==> config.mk <==
export PLATFORM = asap7
export DESIGN_NAME = pc_sequencer
export DESIGN_NICKNAME = d
export VERILOG_FILES = /design/src/rtl/pc_pkg.sv /design/src/rtl/pc_target_align.sv /design/src/rtl/pc_sequencer.sv
export SDC_FILE = /design/constraint.sdc
export NUM_CORES = 1
export LEC_CHECK = 0
export ABC_AREA = 1
export ABC_CLOCK_PERIOD_IN_PS = 510
export BUFFER_PORTS_ARGS = -buffer_cell BUFx2_ASAP7_75t_R
export CAP_MARGIN = 20
export CORE_MARGIN = 1
export CORE_UTILIZATION = 50
export CORNER = WC
export CTS_CLUSTER_SIZE = 40
export DETAILED_ROUTE_END_ITERATION = 7
export GPL_TIMING_DRIVEN = 1
export PLACE_DENSITY = 0.77
export SYNTH_ARGS = -nofsm -noshare
export SYNTH_HDL_FRONTEND = slang
export SYNTH_SLANG_ARGS = --single-unit
==> constraint.sdc <==
# times in ps, capacitances in fF
create_clock -name clk -period 510 [get_ports clk]
set_clock_uncertainty 10 [all_clocks]
set_input_delay 25.5 -clock clk [delete_from_list [all_inputs] [get_ports clk]]
set_output_delay 25.5 -clock clk [all_outputs]
set_load 1 [all_outputs]
==> src/rtl/pc_pkg.sv <==
// Shared types and defaults for the fetch PC sequencer.
// Provides the FSM state enum, default PCs and the alignment mask helper.
package pc_pkg;

    typedef enum logic [1:0] {
        BOOT   = 2'd0,
        RUN    = 2'd1,
        HALTED = 2'd2
    } pc_state_e;

    localparam logic [31:0] DEF_RESET_PC = 32'h0000_0000;
    localparam logic [31:0] DEF_TRAP_PC  = 32'h0000_0100;

    // Mask that clears the byte-offset bits below one instruction.
    function automatic logic [63:0] align_mask(input int unsigned bytes);
        return ~(64'(bytes) - 64'd1);
    endfunction

endpackage

==> src/rtl/pc_target_align.sv <==
// Redirect target alignment: masks the byte-offset bits and flags a
// misaligned target.  Ports: target_i in, aligned_o / misaligned_o out.
module pc_target_align
    import pc_pkg::*;
#(
    parameter int unsigned XLEN        = 32,
    parameter int unsigned INSTR_BYTES = 4
) (
    input  logic [XLEN-1:0] target_i,
    output logic [XLEN-1:0] aligned_o,
    output logic            misaligned_o
);

    localparam logic [XLEN-1:0] MASK = XLEN'(align_mask(INSTR_BYTES));

    assign aligned_o    = target_i & MASK;
    assign misaligned_o = |(target_i & ~MASK);

endmodule

==> src/rtl/pc_sequencer.sv <==
// Fetch PC sequencer: steps the PC on accepted fetches, takes redirects
// and trap entry (trap > redirect > step > hold), and runs a
// BOOT/RUN/HALTED FSM.  PC is offered to fetch via pc_valid/pc_ready.
// Inputs : clk, reset (async, high), pc_ready, redirect_valid,
//          redirect_target, trap, halt, resume.
// Outputs: pc_valid, pc, pc_next_seq, halted, fetch_count, misalign_err.
// Macro PC_MISALIGN_TRAP_EN: misaligned redirects trap instead of
// being silently aligned, and pulse misalign_err.
module pc_sequencer
    import pc_pkg::*;
#(
    parameter int unsigned     XLEN        = 32,
    parameter logic [XLEN-1:0] RESET_PC    = XLEN'(DEF_RESET_PC),
    parameter logic [XLEN-1:0] TRAP_PC     = XLEN'(DEF_TRAP_PC),
    parameter int unsigned     INSTR_BYTES = 4
) (
    input  logic            clk,
    input  logic            reset,
    input  logic            pc_ready,
    input  logic            redirect_valid,
    input  logic [XLEN-1:0] redirect_target,
    input  logic            trap,
    input  logic            halt,
    input  logic            resume,
    output logic            pc_valid,
    output logic [XLEN-1:0] pc,
    output logic [XLEN-1:0] pc_next_seq,
    output logic            halted,
    output logic [31:0]     fetch_count,
    output logic            misalign_err
);

    pc_state_e       state_q, state_d;
    logic [XLEN-1:0] pc_q, pc_d;
    logic [31:0]     cnt_q, cnt_d;
    logic            merr_q, merr_d;

    logic [XLEN-1:0] aligned;
    logic            misaligned;
    logic            reject;
    logic [XLEN-1:0] redir_pc;
    logic            fire;

    pc_target_align #(
        .XLEN        (XLEN),
        .INSTR_BYTES (INSTR_BYTES)
    ) u_align (
        .target_i     (redirect_target),
        .aligned_o    (aligned),
        .misaligned_o (misaligned)
    );

`ifdef PC_MISALIGN_TRAP_EN
    assign reject = misaligned;
`else
    logic unused_misaligned;
    assign unused_misaligned = misaligned;
    assign reject            = 1'b0;
`endif

    assign redir_pc    = reject ? TRAP_PC : aligned;
    assign pc_valid    = (state_q == RUN);
    assign fire        = pc_valid && pc_ready;
    assign pc          = pc_q;
    assign pc_next_seq = pc_q + XLEN'(INSTR_BYTES);
    assign halted      = (state_q == HALTED);
    assign fetch_count = cnt_q;
    assign misalign_err = merr_q;

    always_comb begin
        state_d = state_q;
        pc_d    = pc_q;
        cnt_d   = cnt_q;
        merr_d  = 1'b0;
        // A fetch accepted alongside a redirect/trap still counts.
        if (fire) begin
            cnt_d = cnt_q + 32'd1;
        end
        unique case (state_q)
            BOOT: begin
                state_d = RUN;
                if (trap) begin
                    pc_d = TRAP_PC;
                end
            end
            RUN: begin
                if (trap) begin
                    pc_d = TRAP_PC;
                end else if (redirect_valid) begin
                    pc_d   = redir_pc;
                    merr_d = reject;
                end else if (fire) begin
                    pc_d = pc_next_seq;
                end
                if (halt && !trap) begin
                    state_d = HALTED;
                end
            end
            HALTED: begin
                if (trap) begin
                    pc_d    = TRAP_PC;
                    state_d = RUN;
                end else begin
                    // Redirects still land while halted; no fetch issued.
                    if (redirect_valid) begin
                        pc_d   = redir_pc;
                        merr_d = reject;
                    end
                    if (resume && !halt) begin
                        state_d = RUN;
                    end
                end
            end
            default: state_d = BOOT;
        endcase
    end

    always_ff @(posedge clk or posedge reset) begin
        if (reset) begin
            state_q <= BOOT;
            pc_q    <= RESET_PC;
            cnt_q   <= 32'd0;
            merr_q  <= 1'b0;
        end else begin
            state_q <= state_d;
            pc_q    <= pc_d;
            cnt_q   <= cnt_d;
            merr_q  <= merr_d;
        end
    end

endmodule

==> results of run 1 <==
==> how the worst min path moves through the flow <==
stage | cells past startpoint | slack (ps) | to | start
3_3_place_gp | 3 | 52 | pc[4]$_DFFE_PP0P_ | redirect_target[4]
3_5_place_dp | 3 | 53 | pc[3]$_DFFE_PP0P_ | redirect_target[3]
4_1_cts | 5 | 2 | pc[3]$_DFFE_PP0P_ | redirect_target[3]
5_1_grt | 5 | 0.07 | pc[3]$_DFFE_PP0P_ | redirect_target[3]
6_report | 5 | 6 | pc[5]$_DFFE_PP0P_ | redirect_target[5]
2_1_floorplan | 2 | 23 | pc[10]$_DFFE_PP0P_ | redirect_target[10]
==> metrics by stage <==
| step | TNS [ps] | instances | worst slack (ps) | total power, mW |
|---|---|---|---|---|
| global route | -77.4 | 979 | -13.0 | 0.814 |
| CTS | 0 | 969 | 1.16 | 0.775 |
| floorplan | 0 | 649 | 77.4 | 0.550 |
| finish | 0 | 979 | 5.72 | 0.782 |
| global placement | 0 | 853 | 29.9 | 0.640 |
| detailed placement | 0 | 853 | 16.9 | 0.647 |
==> power groups by stage <==
stage	Sequential (mW)	Clock, mW	Combinational, mW
5_1_grt	0.207	0.100	0.506
3_5_place_dp	0.221	0	0.426
3_3_place_gp	0.219	0	0.421
4_1_cts	0.204	0.0957	0.476
2_1_floorplan	0.208	0	0.342
6_report	0.205	0.0950	0.482
==> worst max-delay path: stages (launching register included) <==
cell and delay [ps]:
DFFASRHQNx1 114, NOR2x1 30, NAND2x1 30, NOR2x2 33, BUFx6f 36, NAND3x1 39
NAND2x1 28, AND2x2 35, BUFx2 30
==> layer usage <==
| layer | track usage (%) | up-vias |
|---|---|---|
| M5 | 4.33 | 0 |
| M4 | 2.77 | 103 |
| M6 | 0 | 0 |
| M3 | 22.4 | 374 |
| M7 | 0 | - |
| M2 | 22.9 | 3268 |
| M1 | - | 2345 |
==> Yosys cell counts <==
master | number | area [µm²]
AND2x2 | 49 | 4.29
AND3x1 | 19 | 1.66
AND4x1 | 2 | 0.204
AND5x1 | 1 | 0.117
AO21x1 | 11 | 0.962
AOI21x1 | 44 | 5.13
AOI22x1 | 15 | 2.19
BUFx12f | 3 | 0.787
BUFx2 | 15 | 1.09
BUFx3 | 2 | 0.175
BUFx4f | 2 | 0.233
BUFx6f | 1 | 0.146
DFFASRHQNx1 | 64 | 24.3
INVx1 | 87 | 3.81
INVx2 | 3 | 0.175
INVx3 | 1 | 0.0729
NAND2x1 | 74 | 6.47
NAND2x2 | 4 | 0.583
NAND3x1 | 26 | 4.17
NOR2x1 | 74 | 6.47
NOR2x2 | 4 | 0.583
NOR3x1 | 6 | 0.962
OA21x2 | 6 | 0.612
OAI21x1 | 18 | 2.10
OAI22x1 | 1 | 0.146
OR2x2 | 8 | 0.700
OR3x1 | 2 | 0.175
TIEHIx1 | 1 | 0.0437
TIELOx1 | 1 | 0.0437
XOR2x2 | 38 | 6.09
==> layout make-up <==
cell class | instances | area (µm²) | area share [%]
Sequential cell | 64 | 24.3 | 24.5
Clock buffer | 14 | 1.85 | 1.87
Clock inverter | 1 | 0.0729 | 0.0738
Multi-Input combinational cell | 403 | 44.3 | 44.8
Inverter | 91 | 4.08 | 4.13
Timing Repair Buffer | 249 | 18.7 | 18.9
Tap cell | 88 | 2.57 | 2.60
Tie cell | 69 | 3.02 | 3.05
==> cells by family after synthesis <==
logic type             share of synthesized area (%)
AND/OR/NAND/NOR                                 35.4
buffers and inverters                           8.71
AO/OA/AOI/OAI                                   15.0
flip-flops                                      32.6
XOR/XNOR                                        8.18
other                                          0.117
==> flip-flops by register name, summed over array words and instances, names as in the netlist <==
signal       count
pc              30
state_q          2
fetch_count     32
==> cells in the final DEF (no fill, tap or decap), drive strengths merged <==
cell type | Yosys | final
TIEHI | 1 | 64
OR3 | 2 | 2
AND5 | 1 | 1
AND4 | 2 | 2
AND3 | 19 | 19
NAND3 | 26 | 26
NAND2 | 78 | 79
DFFASRHQN | 64 | 64
OAI21 | 18 | 18
OA21 | 6 | 6
OR2 | 8 | 8
AOI22 | 15 | 15
TIELO | 1 | 5
XOR2 | 38 | 38
BUF | 23 | 263
AOI21 | 44 | 44
NOR3 | 6 | 6
NOR2 | 78 | 78
AO21 | 11 | 11
OAI22 | 1 | 1
INV | 91 | 92
AND2 | 49 | 49
==> what timing repair did <==
| action | 4_1_cts | 5_1_grt |
|---|---|---|
| setup buffers | 31 | 8 |
| hold buffers | 69 | 2 |
| gates resized for setup | 5 | 11 |
| setup endpoints to repair | 17 | 15 |
| endpoints found under the hold margin | 87 | 2 |
| gates cloned | 1 | 0 |
| pin swaps | 10 | 22 |
==> metrics, run 1 <==
measured slew at the worst slew-check pin 263 ps; Critical R2R Capture fetch_count[20]$_DFFE_PP0P_; crit path time final 504 ps; Critical Path AT 469 ps; sequential fraction of the synthesis area 32.6%; Slew HR 18.0%; worst-case clock buffer depth 2; total gr overflow 0; Row Count 44; GRT Total Usage 10.8%; wl on M2 616 µm; CTS Buf Count 9; CP Max Fanout 5; IO buf count 130; worst hold slack 6.02 ps; ratio of cells with drive above 1 in the final layout 43.3%; GPL Wtd Cong 0.564; Iter 0 DRT Violations 94; Final Hold Fails 0; Worst Setup EP pc_next_seq[25]; Routed wire per std cell 1.78 µm; crit end category output port; H-tree depth 3; CTS tree done; switch share 43.4%; fmax 1980 MHz; Inserted Diodes 0; mapped cell area 74.5 µm²; Gate power share 61.7%; drt pass-1 iters 4; clk sinks 64; Final Cell Area 98.8 µm²; initial core utilization 51.6%; Final period util 98.9%; Boundary Pins 138; Worst-Skew Late Latency 91 ps; CP Class flop to output port; unrepaired setup endpoints after global routing yes; Core Area 144 µm²; DR top layer M5; vias in the first global route 5,864; Hold Crit Class input port to flop; M4 wire length 161 µm; Layout Nets 926; routed via count 6,090; total number of yosys warnings 1; fillers 723; Startpoint Class flop; Die H 14.2 µm; clk root buf BUFx4; WP data required 475 ps; pin count of the biggest net entering global routing 53; # DRC 0; Post-Route WL 1.74 mm; Max Cap Viol 0; Worst Reg-to-Reg Cells 6; Avg Vias per Cell 6.22; internal power 0.442 mW; RR Startpoint state_q[0]$_DFFE_PP0P_; Leakage 1020 nW; power per cell area 7910 mW/mm²; first-pass GRT wire length 2.72 mm; Area Overhead vs Synth 32.7%; Seq cells post-synth 64; Clock Power Share 12.2%; Psw 0.339 mW; outcome completed; Synth Area per Inst 0.128 µm²; die area 202 µm²; setup violators final 0; Worst-path clk slew 33 ps; Max Slew Vio Count 0; die width 14.2 µm; Antenna Nets Post-Route 0; Detailed Place HPWL 1.28 mm; M3 routed WL 869 µm; placed cell area 88.0 µm²; synth unique cells 30; final core utilization 68.5%; part of the power in registers 26.2%; flop2flop setup slack 19 ps; cells after synthesis 582; crit path from pc[8]$_DFFE_PP0P_; Max IR drop VDD 2640 µV
(Power assumes the default switching activity.)
==> run 2: changes to the inputs <==
--- a/config.mk
+++ b/config.mk
@@ -15,7 +15,9 @@
 export CTS_CLUSTER_SIZE = 40
 export DETAILED_ROUTE_END_ITERATION = 7
 export GPL_TIMING_DRIVEN = 1
-export PLACE_DENSITY = 0.77
+export PLACE_DENSITY = 0.76
 export SYNTH_ARGS = -nofsm -noshare
 export SYNTH_HDL_FRONTEND = slang
+export SYNTH_HIERARCHICAL = 1
+export SYNTH_MINIMUM_KEEP_SIZE = 0
 export SYNTH_SLANG_ARGS = --single-unit
==> run 2 against run 1 <==
- utilization is 2.2 points lower
- sequential power is 3% lower
- flip-flop and latch count is 2 higher
- die area is 6.4% higher
- critical path depth stayed put
- clock-buffer cell count is 1 lower
- sequential share of layout area is 0.37 points lower
- highest routed layer unchanged
- total power is 0.10% higher
- worst hold slack worse by 3.2 ps
- non-clock buffer count is 12 higher
==> metrics, run 2 <==
vias in the first global route 6,043; Worst-path clk slew 36 ps; Post-Route WL 1.79 mm; dpl cells 874; Routed wire per std cell 1.78 µm; clk sinks 66; Boundary Pins 138; Hold Crit Class input port to asynchronous set/reset pin; Inserted Diodes 0; Core Area 156 µm²; pin count of the biggest net entering global routing 53; unrepaired setup endpoints after global routing yes; fin cells 1,006; Worst path max stage delay 108 ps; setup violators final 0; Max Cap Viol 0; Synth Area per Inst 0.129 µm²; # DRC 0; total number of yosys warnings 33; Worst-Skew Late Latency 93 ps; outcome completed; drt pass-1 iters 3; Avg Vias per Cell 6.15; ratio of cells with drive above 1 in the final layout 44.9%; CP max-delay cell DFFASRHQNx1; crit end category output port; Area Overhead vs Synth 29.4%; cells after synthesis 620; Final Hold Fails 0; GPL Wtd Cong 0.554; WP data required 475 ps; Slew HR 19.5%; Row Count 46; Max Slew Vio Count 0; clk root buf BUFx4; initial core utilization 51.2%; most common cell after layout, fill and taps aside BUFx2; routed via count 6,183; CP Max Fanout 5; CP Class flop to output port; worst-case clock buffer depth 2; CTS Buf Count 9; CP cell instances NOR2x1 -> NAND2x1 -> NOR2x2 -> BUFx6f -> NAND2x2 -> OR2x2 -> AND2x2 -> BUFx3; GRT Total Usage 10.3%; Die H 14.6 µm; Iter 0 DRT Violations 64; Layout Nets 948; crit path time final 501 ps; Leakage 1050 nW; power per cell area 7560 mW/mm²; die area 215 µm²; die width 14.6 µm; Detailed Place HPWL 1.33 mm; first-pass GRT wire length 2.83 mm; mapped cell area 80.0 µm²; Antenna Nets Post-Route 0; Final period util 98.3%; Critical Path AT 466 ps; CTS tree done; setup TNS 0 ps; H-tree depth 3; Max IR drop VDD 2840 µV; total gr overflow 0; most frequent cells in the layout BUFx2, NOR2x1, INVx1; IO buf count 134; measured slew at the worst slew-check pin 258 ps; Pwr Total 0.783 mW; fmax 1990 MHz; Startpoint Class flop
==> run 2: per-layer routing <==
layer / global-route usage (%) / vias to the layer above / wire length (µm)
M7: 0 / - / 0
M6: 0 / 0 / 0
M5: 3.72 / 0 / 77
M4: 3.15 / 87 / 216
M3: 21.0 / 392 / 885
M2: 22.5 / 3299 / 607
M1: - / 2405 / -
==> run 2: path summary, 6_finish.rpt <==
kind	startpoint	to	slack, ps	cells after the start
worst max-delay path	pc[5]$_DFFE_PP0P_	pc_next_seq[26]	9	8
worst min-delay path	reset	fetch_count[1]$_DFFE_PP0P_	3	3
worst max register to register	state_q[1]$_DFFE_PP0P_	pc[3]$_DFFE_PP0P_	28	9
worst min register to register	fetch_count[9]$_DFFE_PP0P_	fetch_count[9]$_DFFE_PP0P_	94	1
max in group asynchronous	reset	fetch_count[19]$_DFFE_PP0P_	331	4
min in group clk	redirect_target[9]	pc[9]$_DFFE_PP0P_	6	5
==> run 2: final cells by class <==
type / instances / area (µm²)
sequential: 66 / 25.0
inverter: 94 / 4.32
clock buffer: 13 / 1.47
fill: 839 / 52.8
multi-input combinational: 408 / 47.0
timing repair buffer: 261 / 19.7
tap: 92 / 2.68
tie: 69 / 3.02
clock inverter: 3 / 0.248
==> run 2: worst max-delay path, delay by kind of cell (launching register included) <==
kind | cells | cell delay (ps)
buf+inv | 2 | 61
simple gates | 6 | 201
flops | 1 | 108
==> run 2: power breakdown <==
| part | switching (mW) | total, mW | internal, mW |
|---|---|---|---|
| clock | 0.0451 | 0.0878 | 0.0427 |
| combinational | 0.268 | 0.497 | 0.228 |
| sequential | 0.0420 | 0.198 | 0.156 |
==> run 2: repair_timing <==
| action | in CTS | in global routing |
|---|---|---|
| setup buffers | 15 | 30 |
| endpoints found under the setup margin | 20 | 15 |
| hold buffers | 69 | 2 |
| endpoints found under the hold margin | 83 | 2 |
| pin swaps | 5 | 24 |
| gates resized for setup | 8 | 15 |
==> run 2: through the flow <==
stage	area [µm²]	hold slack [ps]	util [%]	setup slack (ps)
CTS	101	0.0200	64.4	0.0430
global placement	92.3	52.5	59.1	47.7
detailed placement	92.3	53.0	59.1	42.3
floorplan	82.9	27.0	-	41.7
finish	103	2.85	66.2	8.66
global route	103	1.22	66.2	-7.58
==> run 3: changes to the inputs <==
--- a/config.mk
+++ b/config.mk
@@ -5,8 +5,7 @@
 export SDC_FILE = /design/constraint.sdc
 export NUM_CORES = 1
 export LEC_CHECK = 0
-export ABC_AREA = 1
-export ABC_CLOCK_PERIOD_IN_PS = 510
+export ABC_CLOCK_PERIOD_IN_PS = 570
 export BUFFER_PORTS_ARGS = -buffer_cell BUFx2_ASAP7_75t_R
 export CAP_MARGIN = 20
 export CORE_MARGIN = 1
@@ -15,7 +14,8 @@
 export CTS_CLUSTER_SIZE = 40
 export DETAILED_ROUTE_END_ITERATION = 7
 export GPL_TIMING_DRIVEN = 1
-export PLACE_DENSITY = 0.76
+export HOLD_SLACK_MARGIN = 8.0
+export PLACE_DENSITY = 0.78
 export SYNTH_ARGS = -nofsm -noshare
 export SYNTH_HDL_FRONTEND = slang
 export SYNTH_HIERARCHICAL = 1
==> constraint.sdc (replaced) <==
# times in ps, capacitances in fF
create_clock -name clk -period 570 [get_ports clk]
set_clock_uncertainty 10 [all_clocks]
set_input_delay 28.5 -clock clk [delete_from_list [all_inputs] [get_ports clk]]
set_output_delay 28.5 -clock clk [all_outputs]
set_load 1 [all_outputs]
==> run 3 against run 2 <==
- the run now ends with setup timing unresolved
- synthesized area shrank 13%
- die area shrank 12%
- highest routed layer unchanged
- via count shrank 2.4%
- clock power shrank 11%
- largest power group unchanged
- global-route usage grew 0.41 points
==> metrics, run 3 <==
outcome finished with violations; failing checks setup timing; Area Overhead vs Synth 27.4%; Inserted Diodes 0; setup TNS -7.03 ps; measured slew at the worst slew-check pin 254 ps; CTS tree done; dpl cells 755; WP data required 532 ps; Antenna Nets Post-Route 0; IO buf count 134; most frequent cells in the layout BUFx2, INVx1, DFFASRHQNx1, TIEHIx1, XNOR2x2; CTS Buf Count 9; Layout Nets 799; CP Class flop to output port; total number of yosys warnings 33; Die H 13.8 µm; H-tree depth 3; Worst-Skew Late Latency 95 ps; worst setup margin -5.25 ps; pin count of the biggest net entering global routing 54; setup violators final 3; Startpoint Class flop; clk sinks 66; M3 routed WL 847 µm; final core utilization 64.9%; Worst Reg-to-Reg Cells 5; crit end category output port; mapped cell area 69.3 µm²; die width 13.8 µm; Max IR drop VDD 1690 µV; area of the multi-input gates 34.9 µm²; DR top layer M5; fmax 1740 MHz; vias in the first global route 5,507; total gr overflow 0; RR Startpoint fetch_count[8]$_DFFE_PP0P_; Synth Area per Inst 0.131 µm²; flop2flop setup slack 45 ps; clk root buf BUFx4; first-pass GRT wire length 2.67 mm; pre-CTS WS 53.0 ps; Max Slew Vio Count 0; Iter 0 DRT Violations 174; die area 190 µm²; drt pass-1 iters 4; GRT Total Usage 10.7%; cells after synthesis 528; worst hold slack 11.0 ps; placed cell area 80.3 µm²; Routed wire per std cell 2.02 µm; Reg area 25.0 µm²; Post-Route WL 1.72 mm; worst-case clock buffer depth 2; power per cell area 4150 mW/mm²; Detailed Place HPWL 1.22 mm; fin cells 851; most common cell after layout, fill and taps aside BUFx2; unrepaired setup endpoints after global routing yes; Worst-path clk slew 35 ps; initial core utilization 50.9%; GPL Wtd Cong 0.531; Max Cap Viol 0; Row Count 43; Boundary Pins 138; Hold Crit Class input port to asynchronous set/reset pin; Final Cell Area 88.3 µm²; CP Max Fanout 4; Critical R2R Capture fetch_count[31]$_DFFE_PP0P_; routed via count 6,035; fillers 667; Core Area 136 µm²; # DRC 0; Critical Path AT 537 ps; Final period util 101%; ratio of cells with drive above 1 in the final layout 47.6%; Avg Vias per Cell 7.09; Slew HR 20.6%; Final Hold Fails 0; crit path time final 575 ps; wl on M2 577 µm; Pwr Total 0.366 mW; M4 wire length 225 µm; Leakage 916 nW
run 3: cell types whose count changed in the layout (fill, tap and decap cells not counted), moves of 26 or more:
cell,previous run,this run
AO32x1,0,36
AOI21x1,31,3
NAND2x1,66,1
NOR2x1,87,15
NOR2x2,27,1
OR3x1,2,35
XNOR2x2,0,48
XOR2x2,37,1
run 3: layer usage:
layer / up-vias / track usage (%)
M6: 0 / 0
M7: - / 0
M5: 0 / 3.46
M2: 3192 / 24.1
M3: 553 / 21.4
M1: 2192 / -
M4: 98 / 3.62
run 3: worst max path at each step:
stage | from | to | slack [ps] | depth (start not counted)
finish | pc[6]$_DFFE_PP0P_ | pc_next_seq[25] | -5 | 6
CTS | pc[6]$_DFFE_PP0P_ | pc_next_seq[21] | 1 | 5
global placement | fetch_count[9]$_DFFE_PP0P_ | fetch_count[31]$_DFFE_PP0P_ | 58 | 5
detailed placement | fetch_count[8]$_DFFE_PP0P_ | fetch_count[31]$_DFFE_PP0P_ | 53 | 5
global route | pc[6]$_DFFE_PP0P_ | pc_next_seq[21] | -17 | 5
floorplan | fetch_count[7]$_DFFE_PP0P_ | fetch_count[19]$_DFFE_PP0P_ | 52 | 6
run 3: power breakdown:
group	switching, mW	total, mW	internal [mW]	leakage (nW)
logic	0.0738	0.160	0.0853	737
registers	0.0175	0.128	0.110	150
clock network	0.0420	0.0781	0.0361	29.5
run 3: timing repair:
item                                    CTS  global route
pin swaps                                 3            11
setup buffers                            16             2
endpoints found under the hold margin    87             8
hold buffers                             54             8
resized for setup                         5            14
endpoints found under the setup margin   19            17
run 3: area by class of cell:
type                    instances  area share [%]
clock inverters                 5           0.496
inverters                      76            3.80
repair buffers                239            20.1
multi-input cells             299            39.5
tie cells                      69            3.42
flip-flops and latches         66            28.3
clock buffers                  11            1.47
well taps                      86            2.84
run 3: critical path, stage by stage, from the launching register on:
cell         delay (ps)
DFFASRHQNx1         100
OR5x1               104
OR3x2                76
BUFx3                37
OR3x1                52
XNOR2x2              47
BUFx2                27
